This design was run with modified .lib files in place of the original ASAP7 PDK's. Gate delays, capacitances and power were changed (see the excerpt below), so these are not the results of the original ASAP7. The PDK's .lef, .gds and wire RC files are unchanged.

### config.mk
export PLATFORM = asap7
export DESIGN_NAME = elevator_scheduler
export DESIGN_NICKNAME = d
export VERILOG_FILES = /design/src/rtl/elevator_pkg.sv /design/src/rtl/floor_request_scan.sv /design/src/rtl/elevator_scheduler.sv
export SDC_FILE = /design/constraint.sdc
export NUM_CORES = 1
export LEC_CHECK = 0
export ABC_AREA = 1
export ABC_CLOCK_PERIOD_IN_PS = 250
export BC_NLDM_LIB_FILES = /design/modified/asap7sc7p5t_AO_RVT_FF_nldm_211120.lib /design/modified/asap7sc7p5t_INVBUF_RVT_FF_nldm_220122.lib /design/modified/asap7sc7p5t_OA_RVT_FF_nldm_211120.lib /design/modified/asap7sc7p5t_SIMPLE_RVT_FF_nldm_211120.lib /design/modified/asap7sc7p5t_SEQ_RVT_FF_nldm_220123.lib
export BUFFER_PORTS_ARGS = -buffer_cell BUFx2_ASAP7_75t_R
export CAP_MARGIN = 10
export CELL_PAD_IN_SITES_DETAIL_PLACEMENT = 0
export CELL_PAD_IN_SITES_GLOBAL_PLACEMENT = 1
export CORE_AREA = 1 1 9.5 9.7
export CORNER = BC
export DETAILED_ROUTE_END_ITERATION = 12
export DIE_AREA = 0 0 10.5 10.7
export HOLD_SLACK_MARGIN = 15.0
export PLACE_DENSITY_LB_ADDON = 0.1
export SYNTH_ARGS = -nofsm -noshare
export SYNTH_HDL_FRONTEND = slang
export SYNTH_HIERARCHICAL = 1
export SYNTH_MINIMUM_KEEP_SIZE = 0
export SYNTH_SLANG_ARGS = --single-unit
### constraint.sdc
# times in ps, capacitances in fF
create_clock -name clk -period 250 [get_ports clk]
set_input_delay 75 -clock clk [delete_from_list [all_inputs] [get_ports clk]]
set_output_delay 75 -clock clk [all_outputs]
set_load 1 [all_outputs]
### src/rtl/elevator_pkg.sv
// Shared state encoding, default timing constants and counter sizing for the elevator scheduler.
package elevator_pkg;

  typedef enum logic [1:0] {
    ST_IDLE      = 2'd0,
    ST_MOVE_UP   = 2'd1,
    ST_MOVE_DOWN = 2'd2,
    ST_DOOR_OPEN = 2'd3
  } state_e;

  localparam int DEF_NUM_FLOORS    = 10;
  localparam int DEF_FLOOR_WIDTH   = 4;
  localparam int DEF_TRAVEL_CYCLES = 8;
  localparam int DEF_DOOR_CYCLES   = 16;

  // Width holding max(travel, door) - 1, never narrower than one bit.
  function automatic int cnt_width(input int travel, input int door);
    int m;
    m = (travel > door) ? travel : door;
    return ($clog2(m) < 1) ? 1 : $clog2(m);
  endfunction

endpackage

### src/rtl/floor_request_scan.sv
// Combinational scan of the pending-request bitmap relative to a reference floor.
module floor_request_scan #(
  parameter int NUM_FLOORS  = 10,
  parameter int FLOOR_WIDTH = 4
) (
  input  logic [NUM_FLOORS-1:0]  floor_requests,
  input  logic [FLOOR_WIDTH-1:0] ref_floor,
  output logic                   req_here,
  output logic                   req_above,
  output logic                   req_below
);

  logic [31:0] ref_ext;

  assign ref_ext = 32'(ref_floor);

  always_comb begin
    req_here  = 1'b0;
    req_above = 1'b0;
    req_below = 1'b0;
    for (int unsigned i = 0; i < NUM_FLOORS; i++) begin
      if (i == ref_ext) begin
        req_here = req_here | floor_requests[i];
      end else if (i > ref_ext) begin
        req_above = req_above | floor_requests[i];
      end else begin
        req_below = req_below | floor_requests[i];
      end
    end
  end

endmodule

### src/rtl/elevator_scheduler.sv
// Single-cab elevator scheduler: collective up/down sweep with timed travel and door dwell.
module elevator_scheduler
  import elevator_pkg::*;
#(
  parameter int NUM_FLOORS    = DEF_NUM_FLOORS,
  parameter int FLOOR_WIDTH   = DEF_FLOOR_WIDTH,
  parameter int TRAVEL_CYCLES = DEF_TRAVEL_CYCLES,
  parameter int DOOR_CYCLES   = DEF_DOOR_CYCLES
) (
  input  logic                   clk,
  input  logic                   reset_n,
  input  logic [NUM_FLOORS-1:0]  floor_requests,
  input  logic                   door_hold,
  output logic [FLOOR_WIDTH-1:0] current_floor,
  output logic                   clear_current_request,
  output logic                   moving_up,
  output logic                   moving_down,
  output logic                   door_open,
  output logic                   dir_up
);

  localparam int CNT_W = cnt_width(TRAVEL_CYCLES, DOOR_CYCLES);
  localparam logic [CNT_W-1:0]       TRAVEL_LOAD = CNT_W'(TRAVEL_CYCLES - 1);
  localparam logic [CNT_W-1:0]       DOOR_LOAD   = CNT_W'(DOOR_CYCLES - 1);
  localparam logic [FLOOR_WIDTH-1:0] TOP_FLOOR   = FLOOR_WIDTH'(NUM_FLOORS - 1);

  state_e                 state_q, state_d;
  logic [FLOOR_WIDTH-1:0] floor_q, floor_d;
  logic                   dir_up_q, dir_up_d;
  logic [CNT_W-1:0]       travel_cnt_q, travel_cnt_d;
  logic [CNT_W-1:0]       door_cnt_q, door_cnt_d;

  logic [FLOOR_WIDTH-1:0] arrive_floor;
  logic                   req_here, req_above, req_below;
  logic                   arr_here, arr_above, arr_below;

  // Floor the cab would land on this edge; the arrival decision is scanned against it.
  always_comb begin
    arrive_floor = floor_q;
    if (state_q == ST_MOVE_UP && floor_q != TOP_FLOOR) begin
      arrive_floor = floor_q + 1'b1;
    end else if (state_q == ST_MOVE_DOWN && floor_q != '0) begin
      arrive_floor = floor_q - 1'b1;
    end
  end

  floor_request_scan #(
    .NUM_FLOORS (NUM_FLOORS),
    .FLOOR_WIDTH(FLOOR_WIDTH)
  ) u_scan_here (
    .floor_requests(floor_requests),
    .ref_floor     (floor_q),
    .req_here      (req_here),
    .req_above     (req_above),
    .req_below     (req_below)
  );

  floor_request_scan #(
    .NUM_FLOORS (NUM_FLOORS),
    .FLOOR_WIDTH(FLOOR_WIDTH)
  ) u_scan_arrive (
    .floor_requests(floor_requests),
    .ref_floor     (arrive_floor),
    .req_here      (arr_here),
    .req_above     (arr_above),
    .req_below     (arr_below)
  );

  always_ff @(posedge clk or negedge reset_n) begin
    if (!reset_n) begin
      state_q      <= ST_IDLE;
      floor_q      <= '0;
      dir_up_q     <= 1'b1;
      travel_cnt_q <= '0;
      door_cnt_q   <= '0;
    end else begin
      state_q      <= state_d;
      floor_q      <= floor_d;
      dir_up_q     <= dir_up_d;
      travel_cnt_q <= travel_cnt_d;
      door_cnt_q   <= door_cnt_d;
    end
  end

  always_comb begin
    state_d      = state_q;
    floor_d      = floor_q;
    dir_up_d     = dir_up_q;
    travel_cnt_d = travel_cnt_q;
    door_cnt_d   = door_cnt_q;
    case (state_q)
      ST_IDLE: begin
        if (req_here) begin
          state_d    = ST_DOOR_OPEN;
          door_cnt_d = DOOR_LOAD;
        end else if (req_above && (dir_up_q || !req_below)) begin
          state_d      = ST_MOVE_UP;
          dir_up_d     = 1'b1;
          travel_cnt_d = TRAVEL_LOAD;
        end else if (req_below) begin
          state_d      = ST_MOVE_DOWN;
          dir_up_d     = 1'b0;
          travel_cnt_d = TRAVEL_LOAD;
        end
      end
      ST_MOVE_UP: begin
        if (floor_q == TOP_FLOOR) begin
          state_d = ST_IDLE;
        end else if (travel_cnt_q == '0) begin
          floor_d = arrive_floor;
          if (arr_here) begin
            state_d    = ST_DOOR_OPEN;
            door_cnt_d = DOOR_LOAD;
          end else if (arr_above) begin
            travel_cnt_d = TRAVEL_LOAD;
          end else begin
            state_d = ST_IDLE;
          end
        end else begin
          travel_cnt_d = travel_cnt_q - 1'b1;
        end
      end
      ST_MOVE_DOWN: begin
        if (floor_q == '0) begin
          state_d = ST_IDLE;
        end else if (travel_cnt_q == '0) begin
          floor_d = arrive_floor;
          if (arr_here) begin
            state_d    = ST_DOOR_OPEN;
            door_cnt_d = DOOR_LOAD;
          end else if (arr_below) begin
            travel_cnt_d = TRAVEL_LOAD;
          end else begin
            state_d = ST_IDLE;
          end
        end else begin
          travel_cnt_d = travel_cnt_q - 1'b1;
        end
      end
      ST_DOOR_OPEN: begin
        if (door_hold) begin
          door_cnt_d = DOOR_LOAD;
        end else if (door_cnt_q == '0) begin
          state_d = ST_IDLE;
        end else begin
          door_cnt_d = door_cnt_q - 1'b1;
        end
      end
      default: state_d = ST_IDLE;
    endcase
  end

  assign current_floor         = floor_q;
  assign dir_up                = dir_up_q;
  assign moving_up             = (state_q == ST_MOVE_UP);
  assign moving_down           = (state_q == ST_MOVE_DOWN);
  assign door_open             = (state_q == ST_DOOR_OPEN);
  assign clear_current_request = (state_q == ST_DOOR_OPEN);

endmodule

### asap7_excerpts/config.mk
# From asap7/config.mk (excerpt)
# The design's config.mk overrides what is set with ?=.
export DONT_USE_CELLS          = *x1p*_ASAP7* *xp*_ASAP7*
export DONT_USE_CELLS          += SDF* ICG*
export IO_PLACER_H             ?= M4
export IO_PLACER_V             ?= M5
export PLACE_DENSITY ?= 0.60
export MIN_ROUTING_LAYER       ?= M2
export MIN_CLK_ROUTING_LAYER   ?= M4
export MAX_ROUTING_LAYER       ?= M7
### asap7_excerpts/tech.lef
# From asap7/lef/asap7_tech_1x_201209.lef (excerpt)
LAYER M2
  TYPE ROUTING ;
  DIRECTION HORIZONTAL ;
  WIDTH 0.018 ;
  PITCH 0.045 0.036 ;
END M2
LAYER M3
  TYPE ROUTING ;
  DIRECTION VERTICAL ;
  PITCH 0.036 ;
  WIDTH 0.018 ;
END M3
LAYER M4
  TYPE ROUTING ;
  DIRECTION HORIZONTAL ;
  PITCH 0.048 ;
  WIDTH 0.024 ;
END M4
LAYER M5
  TYPE ROUTING ;
  DIRECTION VERTICAL ;
  PITCH 0.048 ;
  WIDTH 0.024 ;
END M5
LAYER M6
  TYPE ROUTING ;
  DIRECTION HORIZONTAL ;
  PITCH 0.064 ;
  WIDTH 0.032 ;
END M6
LAYER M7
  TYPE ROUTING ;
  DIRECTION VERTICAL ;
  PITCH 0.064 ;
  WIDTH 0.032 ;
  TYPE ROUTING ;
  DIRECTION VERTICAL ;
END M7
# From asap7/lef/asap7sc7p5t_28_R_1x_220121a.lef (excerpt)
SITE asap7sc7p5t
  CLASS CORE ;
  SIZE 0.054 BY 0.270 ;
END asap7sc7p5t
### asap7_excerpts/setRC.tcl
# From asap7/setRC.tcl (excerpt)
# Resistance in kohm and capacitance in fF, per um of wire. Final timing uses extracted values instead.
set_layer_rc -layer M2 -resistance 4.62311E-02 -capacitance 1.84542E-01
set_layer_rc -layer M3 -resistance 3.63251E-02 -capacitance 1.53955E-01
set_layer_rc -layer M4 -resistance 2.03083E-02 -capacitance 1.89434E-01
set_layer_rc -layer M5 -resistance 1.93005E-02 -capacitance 1.71593E-01
set_layer_rc -layer M6 -resistance 1.18619E-02 -capacitance 1.76146E-01
set_layer_rc -layer M7 -resistance 1.25311E-02 -capacitance 1.47030E-01
set_wire_rc -signal -resistance 3.23151E-02 -capacitance 1.73323E-01
set_wire_rc -clock -resistance 5.13971E-02 -capacitance 1.44549E-01
### asap7_excerpts/modified/cells.lib
/* modified .lib (not the original values) */
/* Excerpt of the modified library that the flow read. Cells: for some kinds of gate, the type with
   the most instances after synthesis (run 1). Some cells of the worst setup path after synthesis
   (run 1) are included. Some of that path's arcs have their delay table, with only the index points
   near the path's slews and loads. Where several tables fit an arc's edges, the slowest sets its
   delay; tables that set no delay on this path are left out. The other tables are samples, cut to
   their first index points. Units and nominal conditions, the same in each file, are given once.
   Other cells, attributes and tables are omitted. */
/* /design/modified/asap7sc7p5t_AO_RVT_FF_nldm_211120.lib (modified) */
library (asap7sc7p5t_AO_RVT_FF_nldm_211120) {
  delay_model : table_lookup;
  capacitive_load_unit (1,ff);
  leakage_power_unit : "1pW";
  time_unit : "1ps";
  voltage_unit : "1V";
  input_threshold_pct_fall : 50;
  input_threshold_pct_rise : 50;
  nom_voltage : 0.77;
  output_threshold_pct_fall : 50;
  output_threshold_pct_rise : 50;
  slew_lower_threshold_pct_fall : 10;
  slew_lower_threshold_pct_rise : 10;
  slew_upper_threshold_pct_fall : 90;
  slew_upper_threshold_pct_rise : 90;
  lu_table_template (delay_template_7x7_x1) {
    variable_1 : input_net_transition;
    variable_2 : total_output_net_capacitance;
  }
  power_lut_template (power_template_7x7_x1) {
    variable_1 : input_transition_time;
    variable_2 : total_output_net_capacitance;
  }
  cell (AOI21x1_ASAP7_75t_R) {
    area : 0.11664;
    leakage_power () {
      value : 63.0182;
    }
    pin (Y) {
      direction : output;
      function : "(!A1 * !B) + (!A2 * !B)";
      timing () {
        related_pin : "A1";
        timing_sense : negative_unate;
        timing_type : combinational;
        cell_rise (delay_template_7x7_x1) {
          index_1 ("5, 10, 20");
          index_2 ("0.36, 0.72, 1.44");
          values ( \
            "4.65515, 5.46341, 7.00343", \
            "5.38851, 6.28705, 7.85374", \
            "6.39187, 7.4265, 9.27365" \
          );
        }
      }
      internal_power () {
        related_pin : "B";
        when : "(!A1 * !A2)";
        rise_power (power_template_7x7_x1) {
          index_1 ("5, 10, 20");
          index_2 ("0.36, 0.72");
          values ( \
            "0.321552, 0.326286", \
            "0.316141, 0.318767", \
            "0.320343, 0.321283" \
          );
        }
      }
    }
    pin (A1) {
      direction : input;
      capacitance : 1.12821;
    }
    pin (A2) {
      direction : input;
      capacitance : 0.991691;
    }
    pin (B) {
      direction : input;
      capacitance : 1.12987;
    }
  }
}
/* /design/modified/asap7sc7p5t_INVBUF_RVT_FF_nldm_220122.lib (modified) */
library (asap7sc7p5t_INVBUF_RVT_FF_nldm_211120) {
  lu_table_template (delay_template_7x7_x1) {
    variable_1 : input_net_transition;
    variable_2 : total_output_net_capacitance;
  }
  cell (BUFx3_ASAP7_75t_R) {
    area : 0.08748;
    pin (Y) {
      direction : output;
      function : "A";
      timing () {
        related_pin : "A";
        timing_sense : positive_unate;
        timing_type : combinational;
        cell_rise (delay_template_7x7_x1) {
          index_1 ("5, 10");
          index_2 ("5.76, 11.52");
          values ( \
            "10.5095, 13.9641", \
            "11.4819, 14.9315" \
          );
        }
      }
    }
    pin (A) {
      direction : input;
      capacitance : 0.818345;
    }
  }
  cell (BUFx6f_ASAP7_75t_R) {
    area : 0.1458;
    leakage_power () {
      value : 174.823;
    }
    pin (Y) {
      direction : output;
      function : "A";
    }
    pin (A) {
      direction : input;
      capacitance : 1.57313;
    }
  }
  cell (INVx1_ASAP7_75t_R) {
    area : 0.04374;
    leakage_power () {
      value : 38.8133;
    }
    pin (Y) {
      direction : output;
      function : "!A";
      timing () {
        related_pin : "A";
        timing_sense : negative_unate;
        timing_type : combinational;
        cell_rise (delay_template_7x7_x1) {
          index_1 ("5, 10");
          index_2 ("0.72, 1.44, 2.88, 5.76, 11.52");
          values ( \
            "3.14032, 4.33438, 6.67255, 11.2843, 20.5027", \
            "4.03397, 5.35117, 7.6788, 12.3146, 21.5144" \
          );
        }
      }
    }
    pin (A) {
      direction : input;
      capacitance : 0.765762;
    }
  }
}
/* /design/modified/asap7sc7p5t_OA_RVT_FF_nldm_211120.lib (modified) */
library (asap7sc7p5t_OA_RVT_FF_nldm_211120) {
  lu_table_template (delay_template_7x7_x1) {
    variable_1 : input_net_transition;
    variable_2 : total_output_net_capacitance;
  }
  power_lut_template (power_template_7x7_x1) {
    variable_1 : input_transition_time;
    variable_2 : total_output_net_capacitance;
  }
  cell (OAI21x1_ASAP7_75t_R) {
    area : 0.11664;
    leakage_power () {
      value : 105.311;
    }
    pin (Y) {
      direction : output;
      function : "(!A1 * !A2) + (!B)";
      timing () {
        related_pin : "B";
        timing_sense : negative_unate;
        timing_type : combinational;
        when : "(!A1 * A2)";
        cell_fall (delay_template_7x7_x1) {
          index_1 ("5, 10, 20");
          index_2 ("1.44, 2.88, 5.76");
          values ( \
            "5.64303, 7.73275, 11.8696", \
            "6.65075, 8.73137, 12.8964", \
            "8.33462, 10.8157, 15.0429" \
          );
        }
      }
      internal_power () {
        related_pin : "B";
        when : "(!A1 * A2)";
        rise_power (power_template_7x7_x1) {
          index_1 ("5, 10");
          index_2 ("0.72, 1.44");
          values ( \
            "0.573864, 0.58496", \
            "0.56057, 0.567265" \
          );
        }
      }
    }
    pin (A1) {
      direction : input;
      capacitance : 1.07811;
    }
    pin (A2) {
      direction : input;
      capacitance : 0.93866;
    }
    pin (B) {
      direction : input;
      capacitance : 1.19963;
    }
  }
}
/* /design/modified/asap7sc7p5t_SIMPLE_RVT_FF_nldm_211120.lib (modified) */
library (asap7sc7p5t_SIMPLE_RVT_FF_nldm_250407) {
  lu_table_template (delay_template_7x7) {
    variable_1 : input_net_transition;
    variable_2 : total_output_net_capacitance;
  }
  cell (AND2x2_ASAP7_75t_R) {
    area : 0.08748;
    pin (Y) {
      direction : output;
      function : "(A * B)";
      timing () {
        related_pin : "A";
        timing_sense : positive_unate;
        timing_type : combinational;
        cell_rise (delay_template_7x7) {
          index_1 ("10, 20");
          index_2 ("1.44, 2.88");
          values ( \
            "8.2883, 9.61743", \
            "9.21384, 10.55" \
          );
        }
      }
    }
    pin (A) {
      direction : input;
      capacitance : 0.486353;
    }
    pin (B) {
      direction : input;
      capacitance : 0.496229;
    }
  }
  cell (AND3x1_ASAP7_75t_R) {
    area : 0.08748;
    cell_leakage_power : 43.848;
    leakage_power () {
      value : 43.848;
    }
    pin (Y) {
      direction : output;
      function : "(A * B * C)";
    }
    pin (A) {
      direction : input;
      capacitance : 0.561857;
    }
    pin (B) {
      direction : input;
      capacitance : 0.526704;
    }
    pin (C) {
      direction : input;
      capacitance : 0.555059;
    }
  }
  cell (NAND2x1_ASAP7_75t_R) {
    area : 0.08748;
    cell_leakage_power : 77.4042;
    leakage_power () {
      value : 77.4042;
    }
    pin (Y) {
      direction : output;
      function : "(!A) + (!B)";
      timing () {
        related_pin : "B";
        timing_sense : negative_unate;
        timing_type : combinational;
        cell_fall (delay_template_7x7) {
          index_1 ("10, 20");
          index_2 ("0.72, 1.44, 2.88, 5.76");
          values ( \
            "4.97168, 6.43748, 8.85312, 13.5319", \
            "6.02118, 7.96694, 11.059, 15.9802" \
          );
        }
      }
    }
    pin (A) {
      direction : input;
      capacitance : 0.927923;
    }
    pin (B) {
      direction : input;
      capacitance : 0.929273;
    }
  }
  cell (NOR2x1_ASAP7_75t_R) {
    area : 0.08748;
    cell_leakage_power : 39.4507;
    leakage_power () {
      value : 39.4507;
    }
    pin (Y) {
      direction : output;
      function : "(!A * !B)";
    }
    pin (A) {
      direction : input;
      capacitance : 0.947813;
    }
    pin (B) {
      direction : input;
      capacitance : 0.960645;
    }
  }
  cell (NOR2x2_ASAP7_75t_R) {
    area : 0.1458;
    pin (Y) {
      direction : output;
      function : "(!A * !B)";
      timing () {
        related_pin : "A";
        timing_sense : negative_unate;
        timing_type : combinational;
        cell_fall (delay_template_7x7) {
          index_1 ("20, 40");
          index_2 ("5.76, 11.52");
          values ( \
            "11.8215, 16.6218", \
            "15.279, 20.9934" \
          );
        }
      }
    }
    pin (A) {
      direction : input;
      capacitance : 1.83423;
    }
    pin (B) {
      direction : input;
      capacitance : 1.93712;
    }
  }
  cell (OR4x1_ASAP7_75t_R) {
    area : 0.10206;
    cell_leakage_power : 72.3875;
    leakage_power () {
      value : 72.3875;
    }
    pin (Y) {
      direction : output;
      function : "(A) + (B) + (C) + (D)";
      timing () {
        related_pin : "D";
        timing_sense : positive_unate;
        timing_type : combinational;
        cell_fall (delay_template_7x7) {
          index_1 ("5, 10");
          index_2 ("0.72, 1.44");
          values ( \
            "12.9935, 14.4611", \
            "13.3989, 14.8655" \
          );
        }
      }
    }
    pin (A) {
      direction : input;
      capacitance : 0.512405;
    }
    pin (B) {
      direction : input;
      capacitance : 0.478643;
    }
    pin (C) {
      direction : input;
      capacitance : 0.477621;
    }
    pin (D) {
      direction : input;
      capacitance : 0.491746;
    }
  }
  cell (TIEHIx1_ASAP7_75t_R) {
    area : 0.04374;
    cell_leakage_power : 0.614041;
    leakage_power () {
      value : 0.614041;
    }
    pin (H) {
      direction : output;
      function : "1";
    }
  }
}
/* /design/modified/asap7sc7p5t_SEQ_RVT_FF_nldm_220123.lib (modified) */
library (asap7sc7p5t_SEQ_RVT_FF_nldm_220123) {
  lu_table_template (delay_template_7x7) {
    variable_1 : input_net_transition;
    variable_2 : total_output_net_capacitance;
  }
  power_lut_template (passive_power_template_7x1) {
    variable_1 : input_transition_time;
  }
  cell (DFFASRHQNx1_ASAP7_75t_R) {
    area : 0.37908;
    leakage_power () {
      value : 167.79;
    }
    pin (QN) {
      direction : output;
      function : "IQN";
      timing () {
        related_pin : "CLK";
        timing_sense : non_unate;
        timing_type : rising_edge;
        cell_rise (delay_template_7x7) {
          index_1 ("5, 10");
          index_2 ("5.76, 11.52");
          values ( \
            "37.5089, 48.5391", \
            "38.5313, 49.5863" \
          );
        }
      }
    }
    pin (CLK) {
      direction : input;
      capacitance : 0.392459;
      internal_power () {
        when : "(!D * !RESETN * !SETN * !QN)";
        rise_power (passive_power_template_7x1) {
          index_1 ("5, 10, 20");
          values ( \
            "0.39471, 0.388999, 0.383467" \
          );
        }
      }
    }
    pin (D) {
      direction : input;
      capacitance : 0.486275;
    }
    pin (RESETN) {
      direction : input;
      capacitance : 0.626269;
    }
    pin (SETN) {
      direction : input;
      capacitance : 0.908279;
    }
    ff (IQN,IQNN) {
      clear : "!SETN";
      clocked_on : "CLK";
      next_state : "!D";
      preset : "!RESETN";
    }
  }
}
The following results are with the modified .lib, not the original.
**The excerpt's cells in the synthesized netlist (run 1)**

Instances and area:

| library cell | number | total area (sq um) |
|---|---|---|
| INVx1 | 43 | 1.881 |
| OAI21x1 | 40 | 4.666 |
| AND3x1 | 28 | 2.449 |
| NOR2x1 | 27 | 2.362 |
| NAND2x1 | 23 | 2.012 |
| AOI21x1 | 22 | 2.566 |
| DFFASRHQNx1 | 15 | 5.686 |
| AND2x2 | 15 | 1.312 |
| OR4x1 | 12 | 1.225 |
| NOR2x2 | 10 | 1.458 |
| BUFx6f | 2 | 0.292 |
| BUFx3 | 2 | 0.175 |
| TIEHIx1 | 1 | 0.044 |
| other types (14) | 63 | 6.401 |
| all cells | 303 | 32.528 |

**Worst setup path after synthesis (run 1), arc by arc**

OpenSTA, ideal clock, no wires.

- Path type: flip-flop to flip-flop
- Launch clock arrival: 0.0 ps

Arc by arc:

| library cell | pins | edge in and out | input transition (ps) | fanout | load capacitance (fF) | cell delay (ps) | arrival at the output (ps) |
|---|---|---|---|---|---|---|---|
| DFFASRHQNx1 | CLK to QN | rise to rise | 0.0 | 7 | 7.08 | 39.0 | 39.0 |
| INVx3 | A to Y | rise to fall | 34.3 | 2 | 2.45 | 5.5 | 44.5 |
| NOR2x2 | B to Y | fall to rise | 6.8 | 6 | 4.98 | 8.0 | 52.5 |
| OAI21x1 | B to Y | rise to fall | 14.5 | 6 | 4.80 | 12.5 | 64.9 |
| OR2x2 | B to Y | fall to fall | 18.8 | 1 | 1.20 | 10.2 | 75.1 |
| OAI21x1 | B to Y | fall to rise | 3.9 | 2 | 1.45 | 3.7 | 78.8 |
| AND2x2 | A to Y | rise to rise | 11.6 | 1 | 0.96 | 8.0 | 86.8 |
| NOR2x1 | B to Y | rise to fall | 4.0 | 2 | 1.70 | 5.6 | 92.4 |
| INVx1 | A to Y | fall to rise | 9.2 | 6 | 6.28 | 13.0 | 105.3 |
| NOR2x2 | A to Y | rise to fall | 23.7 | 10 | 7.98 | 14.4 | 119.7 |
| AND3x1 | B to Y | fall to fall | 18.8 | 1 | 0.49 | 7.5 | 127.2 |
| OR4x1 | D to Y | fall to fall | 2.8 | 1 | 0.50 | 12.4 | 139.6 |
| OR3x1 | C to Y | fall to fall | 4.5 | 2 | 1.89 | 12.0 | 151.6 |
| INVx1 | A to Y | fall to rise | 7.3 | 3 | 2.77 | 7.0 | 158.6 |
| NAND2x1 | B to Y | rise to fall | 11.2 | 2 | 1.60 | 6.9 | 165.5 |
| AND2x2 | A to Y | fall to fall | 9.0 | 1 | 1.07 | 8.2 | 173.7 |
| OAI21x1 | A1 to Y | fall to rise | 3.4 | 1 | 0.53 | 4.7 | 178.4 |
| AND3x1 | B to Y | rise to rise | 6.3 | 1 | 0.82 | 9.2 | 187.6 |
| BUFx3 | A to Y | rise to rise | 5.1 | 7 | 6.59 | 11.0 | 198.7 |
| NAND2x1 | B to Y | rise to fall | 10.6 | 1 | 1.20 | 6.0 | 204.7 |
| OAI21x1 | B to Y | fall to rise | 7.5 | 1 | 0.49 | 3.4 | 208.1 |

- Data arrival time: 208.1 ps
- Data required time: 240.0 ps
- Path slack: 32.0 ps

The following results are with the modified .lib, not the original.
==> results of run 1 <==
==> cells by family after synthesis <==
family	after synthesis	synth area share
buffers and inverters	57	0.0923
AND/OR/NAND/NOR	147	0.448
flip-flops	15	0.175
AO/OA/AOI/OAI	83	0.284
other	1	0.00134
==> per-layer routing <==
metal / part of all wire / track usage / up-vias
M1: - / - / 1066
M2: 0.40 / 0.165 / 1414
M3: 0.52 / 0.163 / 89
M4: 0.064 / 0.0130 / 8
M5: 0.017 / 0.0172 / 0
M6: 0 / 0 / 0
M7: 0 / 0 / -
==> power groups by stage <==
stage	Sequential, mW	Clock, mW	Combinational, mW
2_1_floorplan	0.232	0	1.04
3_3_place_gp	0.240	0	1.15
3_5_place_dp	0.241	0	1.15
4_1_cts	0.239	0.0724	1.15
5_1_grt	0.243	0.0753	1.20
6_report	0.239	0.0708	1.15
==> state kept, by name, summed over array words and instances (netlist names) <==
signal	count
current_floor	4
dir_up	1
door_cnt_q	4
state_q	2
travel_cnt_q	4
==> per-stage QoR <==
step	utilization	hold WS [ps]	total power [mW]	area (um^2)	worst slack, ps
2_1_floorplan	-	22.9	1.27	33.1	32.0
3_3_place_gp	0.514	25.7	1.39	36.2	19.2
3_5_place_dp	0.514	26.2	1.39	36.2	18.0
4_1_cts	0.519	26.4	1.46	36.6	16.9
5_1_grt	0.519	26.9	1.52	36.6	6.30
6_report	0.519	25.9	1.46	36.6	15.6
==> critical path, delay by kind of cell, from the launching register on <==
kind	cells	cell delay [ps]
AND/OR/NAND/NOR	12	124
flip-flops	1	42
buffers and inverters	3	27
AO/OA/AOI/OAI	4	27
==> cell type report <==
class                           count  share of cell area
Tap cell                           62              0.0494
Multi-Input combinational cell    230               0.650
Clock buffer                        4              0.0108
Sequential cell                    15               0.155
Timing Repair Buffer               25              0.0514
Inverter                           51              0.0653
Tie cell                           15              0.0179
==> layout by cell type, fill, tap and decap left out, drive strengths merged <==
master / netlist / routed
INV: 51 / 51
OAI21: 40 / 40
NOR2: 37 / 37
NAND2: 33 / 33
BUF: 6 / 29
AND3: 28 / 28
AOI21: 22 / 22
AND2: 16 / 16
DFFASRHQN: 15 / 15
TIEHI: 1 / 15
AO21: 14 / 14
OR4: 12 / 12
OR3: 8 / 8
OR2: 6 / 6
OA21: 6 / 6
NAND3: 3 / 3
AND4: 2 / 2
OR5: 2 / 2
OAI22: 1 / 1
==> final timing paths <==
kind,cells after the start,endpoint
max in group asynchronous,1,dir_up
min in group asynchronous,1,travel_cnt_q[3]
worst min register to register,1,travel_cnt_q[3]
worst min-delay path,1,travel_cnt_q[3]
worst max-delay path,19,travel_cnt_q[0]
worst max register to register,19,travel_cnt_q[0]
==> out/results.ini, run 1 <==
[status]
status=complete, no violations

[clock_tree]
cts.repair.resized=0
clockRootBuffer=BUFx2
clk_pin_slew_worst_paths_ps=13
cts_buffers=3
cts_tree=done
clock_sinks=15
cts_setup_buffers=0
htree_levels=1
ctsHoldBuffers=0
cts_max_path_buffers=2
clkLatencyLatePin_ps=20

[power_and_ir_drop]
peakVddDrop_mv=7.13
p_clk_frac=0.049
internal-power_mw=0.740
power_frac_comb=0.787
power_frac_seq=0.164
netSwitchingFraction=0.492
p_per_area_nw_per_um2=39800
p_switching_mw=0.716
p_leak_nw=20.3

[worst_setup_path]
timing.rr.start=state_q[1]
start_kind=register
path_class=reg -> reg
crit_start=state_q[1]
slowest_stage=DFFASRHQNx1
cp.arrival_ps=246
critPathMostFrequentCell=OAI21x1
max_stage_delay_ps=42
end_kind=register
path_max_fanout=10
crit_chain=INVx3 -> NOR2x2 -> OAI21x1 -> OR2x2 -> OAI21x1 -> AND2x2 -> NOR2x1 -> INVx1 -> NOR2x2 -> AND3x1 -> OR4x1 -> OR3x1 -> INVx1 -> NAND2x1 -> AND2x2 -> OAI21x1 -> AND3x1 -> NAND2x1 -> OAI21x1
r2r_slack_ps=16
required_ps=261

[global_routing]
grt_pass1_wl_mm=1.09
grt_max_degree=16
overflow=0
grt_pass1_vias=2434
grtUsageTotal=0.0746

[cells_and_area]
layout.nets=354
layout-drive-gt1-share=0.253
multi_input_area_um2=23.8
regArea_um2=5.69
n_antenna_cell=0
n_fill_cell=460
stdcell_count=402
area_growth_pct=12.6

[synth]
syn-instance-count=303
syn-cell-area_um2=32.5
yosysSeqAreaShare=0.175
synthTopCellsByArea=DFFASRHQNx1 (17%), OAI21x1 (14%), AOI21x1 (7.9%)
synth-async-reset-ratio=1.00
syn_area_per_cell_um2=0.107
yosys.area.top_type=DFFASRHQNx1
synth_cell_types=27
yosys_warnings=34
ys_seq_elements=15
synthFlopType=DFFASRHQNx1
synth_common_cells=INVx1 (43), OAI21x1 (40), AND3x1 (28)
synth_top_area_share=0.175
synthMostInstantiatedCell=INVx1

[placed_design]
gp_congestion=0.541
port_buffers=21
dpl.cell_count=398
hpwlAfterDp_um=542

[die]
die_w_um=10.5
boundaryPins=22
die-area_um2=112
initial_utilization=0.461
core_um2=70.5
num_rows=31
die-height_um=10.7

[timing]
rsz0062_at_grt=false
finalHoldViolCount=0
fin_tns_setup_ps=0
min_period_ps=234
layout_worst_path_cycle_share=0.938
fin_skew_ps=1.87
finalSetupViolCount=0
slew_viol_final=0
tightest_slew_ps=44.8
relSlewSlack=0.860
clock.fmax_mhz=4270

[flow_run]
drv_cap=0

[routing]
wl_m2_um=258
dr_total_vias=2577
drt_iter0_drc=62
m4WireLength_um=42
ant_nets=0
dr.pass1.iters=4
wl_m3_um=339
post_drt_via_cell_ratio=6.41
remaining_drc_errors=0
drt_wl_total_um=652
routedWlPerCell_um=1.62

[hold_path]
hp-start=travel_cnt_q[3]
hold_path.class=reg -> reg

Power figures use the tool's default switching activity.
==> run 2, diff against run 1 <==
--- a/config.mk
+++ b/config.mk
@@ -5,17 +5,16 @@
 export SDC_FILE = /design/constraint.sdc
 export NUM_CORES = 1
 export LEC_CHECK = 0
-export ABC_AREA = 1
 export ABC_CLOCK_PERIOD_IN_PS = 250
 export BC_NLDM_LIB_FILES = /design/modified/asap7sc7p5t_AO_RVT_FF_nldm_211120.lib /design/modified/asap7sc7p5t_INVBUF_RVT_FF_nldm_220122.lib /design/modified/asap7sc7p5t_OA_RVT_FF_nldm_211120.lib /design/modified/asap7sc7p5t_SIMPLE_RVT_FF_nldm_211120.lib /design/modified/asap7sc7p5t_SEQ_RVT_FF_nldm_220123.lib
 export BUFFER_PORTS_ARGS = -buffer_cell BUFx2_ASAP7_75t_R
 export CAP_MARGIN = 10
 export CELL_PAD_IN_SITES_DETAIL_PLACEMENT = 0
 export CELL_PAD_IN_SITES_GLOBAL_PLACEMENT = 1
-export CORE_AREA = 1 1 9.5 9.7
+export CORE_AREA = 1 1 8.9 9.1
 export CORNER = BC
 export DETAILED_ROUTE_END_ITERATION = 12
-export DIE_AREA = 0 0 10.5 10.7
+export DIE_AREA = 0 0 9.9 10.1
 export HOLD_SLACK_MARGIN = 15.0
 export PLACE_DENSITY_LB_ADDON = 0.1
 export SYNTH_ARGS = -nofsm -noshare
The following results are with the modified .lib, not the original.
==> run 2 against run 1 <==
  * Synthesized area down 14%
  * Wire length down 0.31%
  * Via count down 4.4%
  * Largest cell class unchanged
==> out/results.ini, run 2 <==
[clock_tree]
cts.repair.resized=0  ; unchanged
clockRootBuffer=BUFx2
ctsHoldBuffers=0  ; unchanged
cts_tree=done
cts_max_path_buffers=2  ; unchanged
cts_setup_buffers=0  ; unchanged
cts_buffers=3  ; unchanged
clock_sinks=15  ; unchanged
clk_pin_slew_worst_paths_ps=12  ; about the same
htree_levels=1  ; unchanged
clkLatencyLatePin_ps=20  ; about the same

[routing]
ant_nets=0  ; unchanged
drt_wl_total_um=650  ; -0.31%
dr_total_vias=2463  ; -4.4%
post_drt_via_cell_ratio=7.12  ; +11%
drt_iter0_drc=40  ; -35%
dr.pass1.iters=4  ; unchanged
remaining_drc_errors=0  ; unchanged
routedWlPerCell_um=1.88  ; +16%

[power_and_ir_drop]
power.total_mw=1.26  ; -13%
p_clk_frac=0.043  ; -0.006
power_frac_seq=0.144  ; -0.020
internal-power_mw=0.745  ; +0.75%
peakVddDrop_mv=6.82  ; -4.3%
p_switching_mw=0.518  ; -28%
power_frac_comb=0.813  ; +0.026
p_per_area_nw_per_um2=39800  ; about the same
p_leak_nw=18.5  ; -8.9%
netSwitchingFraction=0.410  ; -0.0818

[worst_setup_path]
timing.rr.start=current_floor[2]
critical_path_buf_inv_count=1  ; -2
start_kind=register
slowest_stage=DFFASRHQNx1
end_kind=register
reg2reg_to=travel_cnt_q[2]
critPathMostFrequentCell=OA211x2
r2r_cells=14  ; -5
max_stage_delay_ps=33  ; -9 ps
r2r_slack_ps=9  ; -6 ps
path_class=reg -> reg
cpLargestDelayFamily=compound AO/OA/AOI/OAI gates
crit_chain=NAND2x1 -> OA211x2 -> AO21x2 -> AND2x2 -> XNOR2x1 -> INVx3 -> AND3x1 -> OA211x2 -> OR4x1 -> AO21x1 -> OA211x2 -> OA21x2 -> NOR2x1 -> OA222x2
path_max_fanout=8  ; -2
required_ps=262  ; about the same
cp.arrival_ps=252  ; +7 ps

[global_routing]
overflow=0  ; unchanged
grtUsageTotal=0.0818  ; +0.00719
grt_max_degree=16  ; unchanged
grt_pass1_vias=2309  ; -5.1%
grt_pass1_wl_mm=1.06  ; -2.3%

[synth]
synthTopCellsByArea=DFFASRHQNx1 (20%), OA21x2 (11%), AO21x1 (9.7%)
syn-instance-count=250  ; -17%
synth-async-reset-ratio=1.00  ; unchanged
ys_seq_elements=15  ; unchanged
synthSimpleGateAreaFrac=0.269  ; -0.179
synth_cell_types=38  ; +41%
syn-cell-area_um2=27.8  ; -14%
synth_fa_ha_area_frac=0  ; unchanged
synth_comb_area_leader=compound AO/OA/AOI/OAI gates
synthFlopType=DFFASRHQNx1
yosys_warnings=34  ; unchanged
synthXorXnorAreaFrac=0.0178  ; +0.0178
yosys.area.top_type=DFFASRHQNx1
yosysSeqAreaShare=0.204  ; +0.0294
synth_common_cells=INVx1 (32), AO21x1 (31), OA21x2 (29)
synth_top_area_share=0.204  ; +0.0294
synth_compound_area_frac=0.402  ; +0.118
synthMostInstantiatedCell=INVx1
syn_area_per_cell_um2=0.111  ; +3.8%

[timing]
relSlewSlack=0.866  ; +0.00593
layout_worst_path_cycle_share=0.963  ; +0.0255
fin_skew_ps=1.12  ; -0.745 ps
rsz0062_at_grt=false
whs_ps=25.0  ; -0.847 ps
min_period_ps=241  ; +6.38 ps
tightest_slew_ps=42.9  ; -1.90 ps
finalHoldViolCount=0  ; unchanged
clock.fmax_mhz=4150  ; -2.6%
finalSetupViolCount=0  ; unchanged
fin_tns_setup_ps=0  ; unchanged
slew_viol_final=0  ; unchanged

[cells_and_area]
fin_util=0.518  ; -0.000801
final_common_cell=INVx1
final_cell_mix=INVx1 (32), AO21x1 (31), OA21x2 (29)
stdcell_area_um2=31.8  ; -13%
area_growth_pct=14.1
n_antenna_cell=0  ; unchanged
layout-drive-gt1-share=0.385  ; +0.132
layout.nets=302  ; -15%

[placed_design]
hpwlAfterDp_um=500  ; -7.8%
port_buffers=21  ; unchanged
gp_congestion=0.540  ; -0.17%
placed_area_um2=31.5  ; -13%

[die]
die-area_um2=100  ; -11%
die-height_um=10.1  ; -5.6%
num_rows=29  ; -6.5%
initial_utilization=0.454  ; -0.00711
core_um2=61.3  ; -13%
die_w_um=9.90  ; -5.7%
boundaryPins=22  ; unchanged

[hold_path]
hp-start=travel_cnt_q[3]
hold_depth=1  ; unchanged
hold_path.class=reg -> reg
min_to=travel_cnt_q[3]

[flow_run]
drv_cap=0  ; unchanged

[status]
status=complete, no violations

## run 2: cell families after synthesis
kind of cell / count (synthesis)
AO/OA/AOI/OAI: 103
XOR/XNOR: 3
buffers and inverters: 49
flip-flops: 15
other: 1
AND/OR/NAND/NOR: 79
## run 2: through the flow
step / setup WS [ps] / instances
after floorplan: 9.05 / 264
after global placement: 14.5 / 342
after detailed placement: 11.7 / 342
after CTS: 10.7 / 346
after global routing: 2.53 / 346
final: 9.21 / 346
## run 2: how the worst max path moves through the flow
| stage | start | to | slack, ps | cells past startpoint |
|---|---|---|---|---|
| floorplan | current_floor[1] | travel_cnt_q[1] | 9 | 15 |
| finish | current_floor[2] | travel_cnt_q[2] | 9 | 14 |
| global placement | current_floor[2] | travel_cnt_q[2] | 14 | 14 |
| global route | current_floor[2] | travel_cnt_q[2] | 3 | 14 |
| CTS | current_floor[2] | travel_cnt_q[2] | 11 | 14 |
| detailed placement | current_floor[2] | travel_cnt_q[2] | 12 | 14 |
## run 2: power by group through the flow
| stage | clock network (mW) | registers [mW] | logic (mW) |
|---|---|---|---|
| after floorplan | 0 | 0.189 | 0.922 |
| after global placement | 0 | 0.183 | 1.02 |
| after detailed placement | 0 | 0.184 | 1.02 |
| after CTS | 0.0550 | 0.181 | 1.03 |
| after global routing | 0.0584 | 0.184 | 1.07 |
| final | 0.0546 | 0.181 | 1.03 |
## run 2: layout make-up
class | count | area [um^2]
Fill cell | 368 | 29.5
Sequential cell | 15 | 5.69
Multi-Input combinational cell | 185 | 19.2
Timing Repair Buffer | 35 | 2.76
Tap cell | 58 | 1.69
Clock buffer | 4 | 0.292
Inverter | 34 | 1.55
Tie cell | 15 | 0.656
## run 2: per-layer routing
| layer | track usage | vias up | routed length (um) |
|---|---|---|---|
| M7 | 0 | - | 0 |
| M6 | 0 | 0 | 0 |
| M5 | 0.0250 | 0 | 19 |
| M4 | 0.0114 | 14 | 42 |
| M3 | 0.186 | 127 | 348 |
| M2 | 0.170 | 1348 | 240 |
| M1 | - | 974 | - |
